<file path="config.mk">
export PLATFORM = ihp-sg13g2
export DESIGN_NAME = gray_binary_seq
export DESIGN_NICKNAME = d
export VERILOG_FILES = /design/src/rtl/gray_binary_seq.sv
export SDC_FILE = /design/constraint.sdc
export NUM_CORES = 1
export LEC_CHECK = 0
export BUFFER_PORTS_ARGS = -buffer_cell sg13g2_buf_2
export CORE_MARGIN = 22
export CORE_UTILIZATION = 35
export CTS_BUF_LIST = sg13g2_buf_8
export CTS_CLUSTER_DIAMETER = 50
export DETAILED_ROUTE_END_ITERATION = 10
export PLACE_DENSITY = 0.51
export SYNTH_ARGS = -nofsm -noshare
export SYNTH_HDL_FRONTEND = slang
export SYNTH_SLANG_ARGS = --single-unit
</file>
<file path="constraint.sdc">
create_clock -name clk -period 2.7 [get_ports clk]
set_clock_uncertainty 0.05 [all_clocks]
set_input_delay 0.675 -clock clk [delete_from_list [all_inputs] [get_ports clk]]
set_output_delay 0.675 -clock clk [all_outputs]
set_load 0.02 [all_outputs]
</file>
<file path="src/rtl/gray_binary_seq.sv">
// Sequential Gray-to-binary decoder: resolves one bit per clock, MSB first, and
// flags consecutive accepted codes that are not exactly one bit apart.
module gray_binary_seq #(
    parameter int WIDTH = 8
) (
    input  logic             clk,
    input  logic             rst_n,
    input  logic [WIDTH-1:0] g_in,
    input  logic             in_valid,
    output logic             in_ready,
    output logic [WIDTH-1:0] b_out,
    output logic             out_valid,
    input  logic             out_ready,
    output logic             busy,
    output logic             step_err
);

    localparam int IW = $clog2(WIDTH);

    typedef enum logic [1:0] {IDLE, DECODE, DONE} state_t;

    state_t           state;
    logic [WIDTH-1:0] g_cur;
    logic [WIDTH-1:0] b_work;
    logic [IW-1:0]    idx;
    logic [WIDTH-1:0] g_prev;
    logic             prev_valid;
    logic             err_pend;

    logic [IW-1:0]    idx_p1;
    logic [WIDTH-1:0] b_next;
    logic [WIDTH-1:0] diff;
    logic             one_bit;

    // NOTE: every always_comb output gets a default first so no latch is inferred.
    always_comb begin
        idx_p1      = idx + IW'(1);
        b_next      = b_work;
        b_next[idx] = b_work[idx_p1] ^ g_cur[idx];
        diff        = g_in ^ g_prev;
        // Exactly one bit set: non-zero and clearing the lowest set bit leaves zero.
        one_bit     = (diff != '0) && ((diff & (diff - WIDTH'(1))) == '0);
    end

    // NOTE: sequential state uses non-blocking assignments only.
    always_ff @(posedge clk or negedge rst_n) begin
        if (!rst_n) begin
            state      <= IDLE;
            g_cur      <= '0;
            b_work     <= '0;
            idx        <= '0;
            g_prev     <= '0;
            prev_valid <= 1'b0;
            err_pend   <= 1'b0;
            b_out      <= '0;
            out_valid  <= 1'b0;
            step_err   <= 1'b0;
            busy       <= 1'b0;
            in_ready   <= 1'b0;
        end else begin
            case (state)
                IDLE: begin
                    in_ready <= 1'b1;
                    if (in_valid && in_ready) begin
                        g_cur      <= g_in;
                        b_work     <= {g_in[WIDTH-1], {(WIDTH-1){1'b0}}};
                        idx        <= IW'(WIDTH - 2);
                        g_prev     <= g_in;
                        prev_valid <= 1'b1;
                        // The step verdict uses the previous word, so it is settled here.
                        err_pend   <= prev_valid && !one_bit;
                        state      <= DECODE;
                        in_ready   <= 1'b0;
                        busy       <= 1'b1;
                    end
                end
                DECODE: begin
                    b_work <= b_next;
                    idx    <= idx - IW'(1);
                    if (idx == '0) begin
                        state     <= DONE;
                        b_out     <= b_next;
                        out_valid <= 1'b1;
                        step_err  <= err_pend;
                    end
                end
                DONE: begin
                    // Return to IDLE with in_ready already low for this edge: one bubble cycle.
                    if (out_ready) begin
                        state     <= IDLE;
                        out_valid <= 1'b0;
                        in_ready  <= 1'b1;
                        busy      <= 1'b0;
                    end
                end
                default: begin
                    state <= IDLE;
                end
            endcase
        end
    end

endmodule

</file>
==> impl_metrics.csv, run 1 <==
group,metric,value,unit
run_status,status,"complete, no violations",
clocking,cts_resized,0,
placed_design,hpwl,4460,um
clocking,numCtsBuffers,9,
cells_and_area,layout_commonest_cell,"dfrbpq_1",
worst_hold_path,min_path_cells,2,
die,dieArea,20100,um2
synthesis,synthMuxAreaShare,0.110,
grt,grt_pass1_vias,1487,
placed_design,place_area,3490,um2
synthesis,syn_area,3350,um2
flow_run,drv_cap,0,
routing,dr.pass1.iters,4,
cells_and_area,antennaDiodeCount,0,
synthesis,yosysSeqAreaShare,0.512,
power,pwr-share-comb,0.326,
synthesis,syn_avg_cell_area,18.6,um2
cells_and_area,final_net_count,233,
power,ir_worst_vdd,3.06,mV
clocking,insertion_delay,0.17,ns
synthesis,synth_xor_area_frac,0.0477,
power,power_switching,649,uW
clocking,ctsHoldBuffers,0,
synthesis,yosysUniqueCellTypes,26,
die,core,9210,um2
die,nWellTaps,0,
worst_setup_path,crit_arrival,1.72,ns
routing,drtIter0Drc,61,
worst_setup_path,end_kind,"flop",
sta,slew_headroom,0.796,
die,start_util,0.364,
sta,finalSetupTns,0,ns
cells_and_area,synthToLayoutAreaGrowth,11.4,%
grt,antenna_found_initial,0,
worst_hold_path,hold_path.class,"flop to flop",
synthesis,syn-num-nets,192,
synthesis,synth_compound_area_frac,0.135,
worst_setup_path,cp.required,2.69,ns
grt,grt-ovfl-total,0,
sta,worst_pin_slew,0.512,ns
power,p_leak,0.361,uW
synthesis,synth-simple-area-share,0.125,
worst_setup_path,path_class,"input pin to flop",
sta,post-route-period-util,0.639,
clocking,cts_tree,"done",
die,io-pin-count,24,
worst_setup_path,r2r_end,"b_work[2]",
clocking,postCtsSetupBuffers,0,
power,pwr-share-seq,0.498,
routing,drc,0,
placed_design,io_buffers,23,
grt,grt_max_degree,9,
worst_setup_path,path_max_fanout,7,
sta,rsz0062_at_grt,"no",
grt,grt_pass1_wl,9560,um
grt,gr-usage-all-layers,0.0432,
sta,hold_viol,0,
cells_and_area,drive_gt1_frac,0.156,
die,die_w,142,um
cells_and_area,fill_cells,577,
sta,setup_violations,0,
routing,num_vias,1398,
clocking,htree_levels,3,
synthesis,ys_ff_latch,35,
clocking,cts.path.max_buffers,2,
sta,finalCriticalPeriod,1.73,ns
power,switching_share,0.294,
synthesis,synth_area_leaders,"dfrbpq_1, mux2_1, o21ai_1",
die,floorplan.rows,25,
worst_setup_path,worstReg2RegStart,"idx[0]",
worst_setup_path,reg2reg_depth,6,
cells_and_area,final_cell_area,3730,um2
cells_and_area,final_cell_mix,"dfrbpq_1, o21ai_1, buf_2",
sta,drv_slew,0,
worst_hold_path,hold_path_end,"b_out[0]",
synthesis,yosysTopAreaCell,"dfrbpq_1",
routing,detail_route.wl_per_cell,25.9,um
synthesis,synth_top_area_frac,0.512,
clocking,clk_pin_slew,0.03,ns
power,power.density,591,nW/um2
worst_hold_path,holdCritStartpoint,"b_out[0]",
routing,route.antenna.remaining_nets,0,
clocking,cts.sinks,35,
die,die_height,142,um
placed_design,gp_congestion,0.493,
sta,drv_fanout,0,
power,power,2200,uW
worst_setup_path,rrSetupSlack,1.20,ns
routing,wl,5810,um
clocking,root_buffer,"buf_8",
power,clockPowerShare,0.176,
sta,fmax,580,MHz
synthesis,yosysWarnings,1,
synthesis,synth_comb_area_leader,"compound AO/OA/AOI/OAI gates",
routing,via_per_inst,6.24,
power,p_int,1550,uW
worst_setup_path,cp-start-kind,"input pin",
synthesis,synth_cells,180,
## area by class of cell
type                    instances  area [um2]  area share
repair buffers                 38         318      0.0851
clock buffers                   9         212      0.0569
clock inverters                 5        27.2     0.00730
flip-flops and latches         35        1710       0.460
inverters                      11        59.9      0.0161
multi-input cells             126        1400       0.375
## cell families (layout without fill, tap and decap cells)
group,count (synthesis),count (layout)
AND/OR/NAND/NOR,50,50
AO/OA/AOI/OAI,48,48
flip-flops,35,35
buffers and inverters,19,63
multiplexers,17,17
XOR/XNOR,11,11
## routing by layer
layer	GRT usage	wire length, um	vias up
Metal1	-	-	742
Metal2	0.109	3130	634
Metal3	0.0689	2600	22
Metal4	0	79	0
Metal5	0	0	-
## stage by stage
stage,hold WS [ns],util,std cells,setup WS (ns)
after global placement,0.223,0.379,210,0.862
final,0.230,0.405,224,0.975
after floorplan,0.220,-,180,1.20
after global routing,0.255,0.405,224,0.867
after CTS,0.234,0.405,224,0.968
after detailed placement,0.226,0.379,210,0.788
## synth_stat cells
master	number
a21o_1	2
a21oi_1	13
a22oi_1	5
and2_1	2
and3_1	1
buf_1	2
buf_16	2
buf_2	1
buf_4	1
buf_8	2
dfrbpq_1	35
inv_1	11
mux2_1	14
mux4_1	3
nand2_1	11
nand2_2	1
nand2b_1	1
nand3_1	5
nor2_1	13
nor2_2	2
nor2b_1	3
nor3_1	8
o21ai_1	28
or2_1	3
xnor2_1	4
xor2_1	7
## power groups by stage
stage	clock, uW	combinational (uW)	sequential, uW
after CTS	400	723	1100
after detailed placement	0	719	1110
after global routing	417	803	1120
final	389	718	1100
after global placement	0	711	1100
after floorplan	0	575	1100
## critical path, stage by stage
cell and delay [ns]:
buf_2 0.06, nand2_1 0.10, nor3_1 0.43, buf_1 0.25
and3_1 0.14, a22oi_1 0.06
## state kept, by name, summed over array words and instances, names as in the netlist
name,cells
b_out,8
b_work,8
busy,1
err_pend,1
g_prev,8
idx,3
in_ready,1
out_valid,1
prev_valid,1
state,2
step_err,1
## worst max path at each step
stage / startpoint / end / slack [ns]
after floorplan: in_valid / g_prev[5] / 1.20
after global placement: in_valid / err_pend / 0.86
after detailed placement: in_valid / err_pend / 0.79
after CTS: in_valid / err_pend / 0.97
after global routing: in_valid / err_pend / 0.87
final: in_valid / err_pend / 0.97
No activity file was read; power rests on OpenSTA's default activity.
==> inputs of run 2 (changes only) <==
- clock period: 2.7 -> 1.65 ns (I/O delays scaled with it)
==> run 2 against run 1 <==
Hold slack better by 0.00073 ns. Flip-flop and latch count unchanged. Utilization grew 0.24 points. Critical path depth is 1 higher. Total power increased by 64%. Register-to-register slack lost 0.93 ns. Combinational power is 62% higher. Sequential power up 65%. Sequential share of layout area decreased by 0.27 points. Via count grew 3.1%. Highest routed layer unchanged.
==> impl_metrics.csv, run 2 (synthesis results as in run 1) <==
group,metric,value,unit
routing,via_per_inst,6.35,
die,dieArea,20100,um2
routing,wl_metal3,2860,um
sta,drv_slew,0,
grt,grt_max_degree,9,
grt,gr-usage-all-layers,0.0433,
cells_and_area,final_net_count,236,
die,core,9210,um2
power,power.density,966,nW/um2
clocking,root_buffer,"buf_8",
clocking,cts.path.max_buffers,2,
worst_setup_path,cpMaxStageDelayCell,"dfrbpq_1",
sta,timing.hold.ws,0.231,ns
routing,detail_route.wl_per_cell,26.1,um
worst_setup_path,crit_arrival,1.37,ns
routing,drtIter0Drc,55,
placed_design,gp_congestion,0.488,
clocking,cts_resized,0,
die,start_util,0.364,
worst_setup_path,cp.required,1.64,ns
sta,finalCriticalPeriod,1.38,ns
sta,fmax,724,MHz
routing,metal2_length,3020,um
die,nWellTaps,0,
sta,drv_fanout,0,
power,switching_share,0.298,
die,io-pin-count,24,
routing,drc,0,
grt,grt_pass1_wl,9450,um
clocking,cts.sinks,35,
power,clockPowerShare,0.178,
sta,post-route-period-util,0.837,
cells_and_area,drive_gt1_frac,0.154,
routing,top_layer_used,"Metal4",
cells_and_area,synthToLayoutAreaGrowth,12.0,%
cells_and_area,fill_cells,592,
routing,num_vias,1441,
clocking,cts_tree,"done",
worst_setup_path,path_max_fanout,8,
die,floorplan.rows,25,
grt,grt-ovfl-total,0,
grt,antenna_found_initial,0,
routing,dr.pass1.iters,4,
power,pwr-share-comb,0.321,
clocking,ctsHoldBuffers,0,
power,p_int,2550,uW
sta,rsz0062_at_grt,"no",
sta,layout_setup_ws,0.269,ns
worst_setup_path,max_stage_delay,0.34,ns
clocking,clk_pin_slew,0.03,ns
power,ir_worst_vdd,6.34,mV
cells_and_area,multi_input_area,1400,um2
clocking,postCtsSetupBuffers,0,
routing,route.antenna.remaining_nets,0,
sta,slew_headroom,0.895,
power,power_switching,1080,uW
cells_and_area,seqCellArea,1710,um2
sta,worst_pin_slew,0.262,ns
clocking,insertion_delay,0.17,ns
clocking,numCtsBuffers,9,
cells_and_area,final_cell_mix,"dfrbpq_1, o21ai_1, buf_2",
sta,hold_viol,0,
power,pwr-share-seq,0.501,
placed_design,io_buffers,23,
cells_and_area,top_regs,"b_out x8, b_work x8, g_prev x8",
die,die_w,142,um
sta,finalSetupTns,0,ns
flow_run,drv_cap,0,
routing,wl,5930,um
clocking,htree_levels,3,
placed_design,hpwl,4570,um
grt,grt_pass1_vias,1510,
placed_design,pre_cts_slack,0.252,ns
worst_setup_path,cp_cell_sequence,"nor2_2 -> a22oi_1 -> o21ai_1 -> a22oi_1 -> xnor2_1 -> buf_1 -> o21ai_1",
power,p_leak,0.356,uW
sta,setup_violations,0,
cells_and_area,layout_commonest_cell,"dfrbpq_1",
run_status,status,"complete, no violations",
cells_and_area,antennaDiodeCount,0,
worst_setup_path,cp-start-kind,"flop",
die,die_height,142,um
worst_hold_path,hold_path.class,"flop to flop",
routing,wl_metal4,44,um
worst_setup_path,end_kind,"flop",
worst_setup_path,path_class,"flop to flop",
[run 2: cell types whose count changed in the layout (fill, tap and decap cells not counted), sizes merged]
| cell | change |
|---|---|
| buf | +3 |
[run 2: critical path, delay by kind of cell (launching register included)]
family                    cells  cell delay, ns
AOI/OAI and AO/OA             4            0.43
buffers and inverters         1            0.20
DFF                           1            0.34
xor gates and xnor gates      1            0.13
and+or+nand+nor               1            0.10
[run 2: layout make-up]
cell class | instances | area share
Clock buffer | 9 | 0.0566
Clock inverter | 5 | 0.00725
Inverter | 11 | 0.0160
Multi-Input combinational cell | 126 | 0.373
Sequential cell | 35 | 0.457
Timing Repair Buffer | 41 | 0.0904
[run 2: power groups by stage]
stage	Sequential [uW]	Combinational, uW	Clock, uW
after CTS	1820	1170	659
after global routing	1850	1290	689
final	1820	1160	646
after global placement	1820	1150	0
after floorplan	1800	941	0
after detailed placement	1830	1160	0
[run 2: metal layers]
metal	track usage	vias up
Metal1	-	748
Metal2	0.101	683
Metal3	0.0753	10
Metal4	0.000235	0
Metal5	0	-
[run 2: metrics by stage]
step	cells	area, um2	total power [uW]	utilization
final	227	3750	3620	0.407
after global routing	227	3750	3830	0.407
after CTS	227	3750	3650	0.407
after detailed placement	213	3510	2990	0.381
after global placement	213	3510	2970	0.381
after floorplan	180	3350	2740	-
[run 2: final timing paths]
| kind | start | endpoint | slack (ns) | depth (start not counted) |
|---|---|---|---|---|
| min in group asynchronous | rst_n | g_prev[6] | 0.43 | 1 |
| max | idx[0] | b_work[1] | 0.27 | 7 |
| min | b_out[1] | b_out[1] | 0.23 | 2 |
| max in group asynchronous | rst_n | b_work[3] | 0.81 | 2 |
| max reg2reg | idx[0] | b_work[1] | 0.27 | 7 |
| min reg2reg | b_out[1] | b_out[1] | 0.23 | 2 |
==> inputs of run 3 (changes only) <==
- PLACE_DENSITY: 0.51 -> 0.53
- clock period: 1.65 -> 1.15 ns (I/O delays scaled with it)
==> run 3 against run 2 <==
Register-to-register slack got worse by 0.23 ns. Largest power group unchanged. Non-clock buffer count rose by 18. Setup slack got worse by 0.23 ns. Hold slack improved by 0.0020 ns. Critical path depth fell by 2. Die area did not move. Total power rose by 49%. Design area rose by 5.5%. Count of clock-buffer cells in the layout did not move. Global-route usage fell by 0.056 points. Clock power rose by 44%. Wire length fell by 0.96%.
==> impl_metrics.csv, run 3 (synthesis results as in run 1) <==
group,metric,value,unit
routing,via_per_inst,5.74,
run_status,status,"complete, no violations",
die,core,9210,um2
power,p_leak,0.350,uW
worst_setup_path,cp_num_buf_inv,1,
grt,grt_max_degree,9,
routing,drtIter0Drc,61,
clocking,cts.sinks,35,
grt,antenna_found_initial,0,
sta,post-route-period-util,0.966,
placed_design,gp_congestion,0.500,
cells_and_area,final_net_count,254,
worst_setup_path,cp_cell_sequence,"mux4_1 -> mux2_1 -> xnor2_1 -> buf_2 -> o21ai_1",
placed_design,hpwl,4460,um
sta,layout_setup_ws,0.0388,ns
routing,route.antenna.remaining_nets,0,
cells_and_area,layout_commonest_cell,"dfrbpq_1",
sta,worst_pin_slew,0.251,ns
cells_and_area,synthToLayoutAreaGrowth,18.1,%
cells_and_area,final_core_util,0.430,
clocking,clk_pin_slew,0.03,ns
worst_setup_path,path_max_fanout,8,
die,nWellTaps,0,
grt,grt_pass1_vias,1538,
worst_setup_path,path_class,"flop to flop",
clocking,cts.path.max_buffers,2,
flow_run,drv_cap,0,
die,floorplan.rows,25,
worst_setup_path,path_delay_family,"multiplexers",
routing,detail_route.wl_per_cell,24.0,um
routing,wl,5870,um
sta,drv_fanout,0,
routing,drc,0,
worst_setup_path,end_kind,"flop",
clocking,cts_tree,"done",
routing,dr.pass1.iters,3,
grt,grt_pass1_wl,9170,um
sta,hold_viol,0,
die,dieArea,20100,um2
die,io-pin-count,24,
sta,setup_violations,0,
worst_setup_path,cp.required,1.14,ns
routing,num_vias,1407,
sta,rsz0062_at_grt,"yes",
clocking,ctsHoldBuffers,0,
worst_setup_path,crit_arrival,1.10,ns
placed_design,io_buffers,23,
clocking,root_buffer,"buf_8",
die,start_util,0.364,
grt,grt-ovfl-total,0,
sta,drv_slew,0,
placed_design,place_area,3710,um2
clocking,insertion_delay,0.17,ns
clocking,numCtsBuffers,9,
sta,fmax,900,MHz
die,die_w,142,um
cells_and_area,drive_gt1_frac,0.208,
grt,gr-usage-all-layers,0.0428,
die,die_height,142,um
sta,slew_headroom,0.900,
cells_and_area,final_cell_area,3960,um2
cells_and_area,antennaDiodeCount,0,
power,power.density,1360,nW/um2
cells_and_area,top_regs,"b_out x8, b_work x8, g_prev x8",
cells_and_area,final_cell_mix,"dfrbpq_1, buf_2, o21ai_1",
worst_setup_path,max_stage_delay,0.25,ns
sta,finalCriticalPeriod,1.11,ns
worst_hold_path,hold_path.class,"flop to flop",
worst_setup_path,cp-start-kind,"flop",
clocking,htree_levels,3,
power,ir_worst_vdd,7.92,mV
worst_setup_path,cpMaxStageDelayCell,"dfrbpq_2",
placed_design,pre_cts_slack,-0.0830,ns
[run 3: power breakdown]
group | switching (uW) | internal (uW)
sequential | 267 | 2310
clock | 344 | 586
combinational | 947 | 930
[run 3: path summary, 6_finish.rpt]
check / from / to / slack, ns / cells past startpoint
worst max-delay path: idx[0] / b_work[0] / 0.04 / 5
worst min-delay path: b_out[0] / b_out[0] / 0.23 / 2
worst max register to register: idx[0] / b_work[0] / 0.04 / 5
worst min register to register: b_out[0] / b_out[0] / 0.23 / 2
max in group asynchronous: rst_n / b_out[0] / 0.41 / 2
min in group asynchronous: rst_n / idx[0] / 0.32 / 1
[run 3: what timing repair did]
action | CTS | global route
pin swaps | 0 | 7
setup buffers | 0 | 0
endpoints found under the setup margin | 9 | 10
gates resized for setup | 2 | 1
[run 3: area by class of cell]
cell class | count | area, um2
fillers | 570 | 5250
flip-flops and latches | 35 | 1720
multi-input cells | 126 | 1410
repair buffers | 59 | 533
clock buffers | 9 | 212
inverters | 11 | 59.9
clock inverters | 5 | 27.2
[run 3: layer usage]
metal | global-route usage | wire, um | share of wire
Metal5 | 0 | 0 | 0
Metal4 | 0.000471 | 27 | 0.0046
Metal3 | 0.0752 | 2800 | 0.48
Metal2 | 0.0979 | 3040 | 0.52
[run 3: worst reg2reg max path, stage delays in order, from the launching register on]
cell and delay [ns]:
dfrbpq_2 0.25, mux4_1 0.25, mux2_1 0.12, xnor2_1 0.11, buf_2 0.11, o21ai_1 0.09
[run 3: metrics by stage]
step	hold slack (ns)	setup TNS (ns)	cells	total power (uW)
after floorplan	0.220	0	180	3930
after global placement	0.224	-0.454	231	4480
after detailed placement	0.226	-0.365	231	4480
after CTS	0.235	0	245	5440
after global routing	0.254	-0.0960	245	5720
final	0.233	0	245	5390
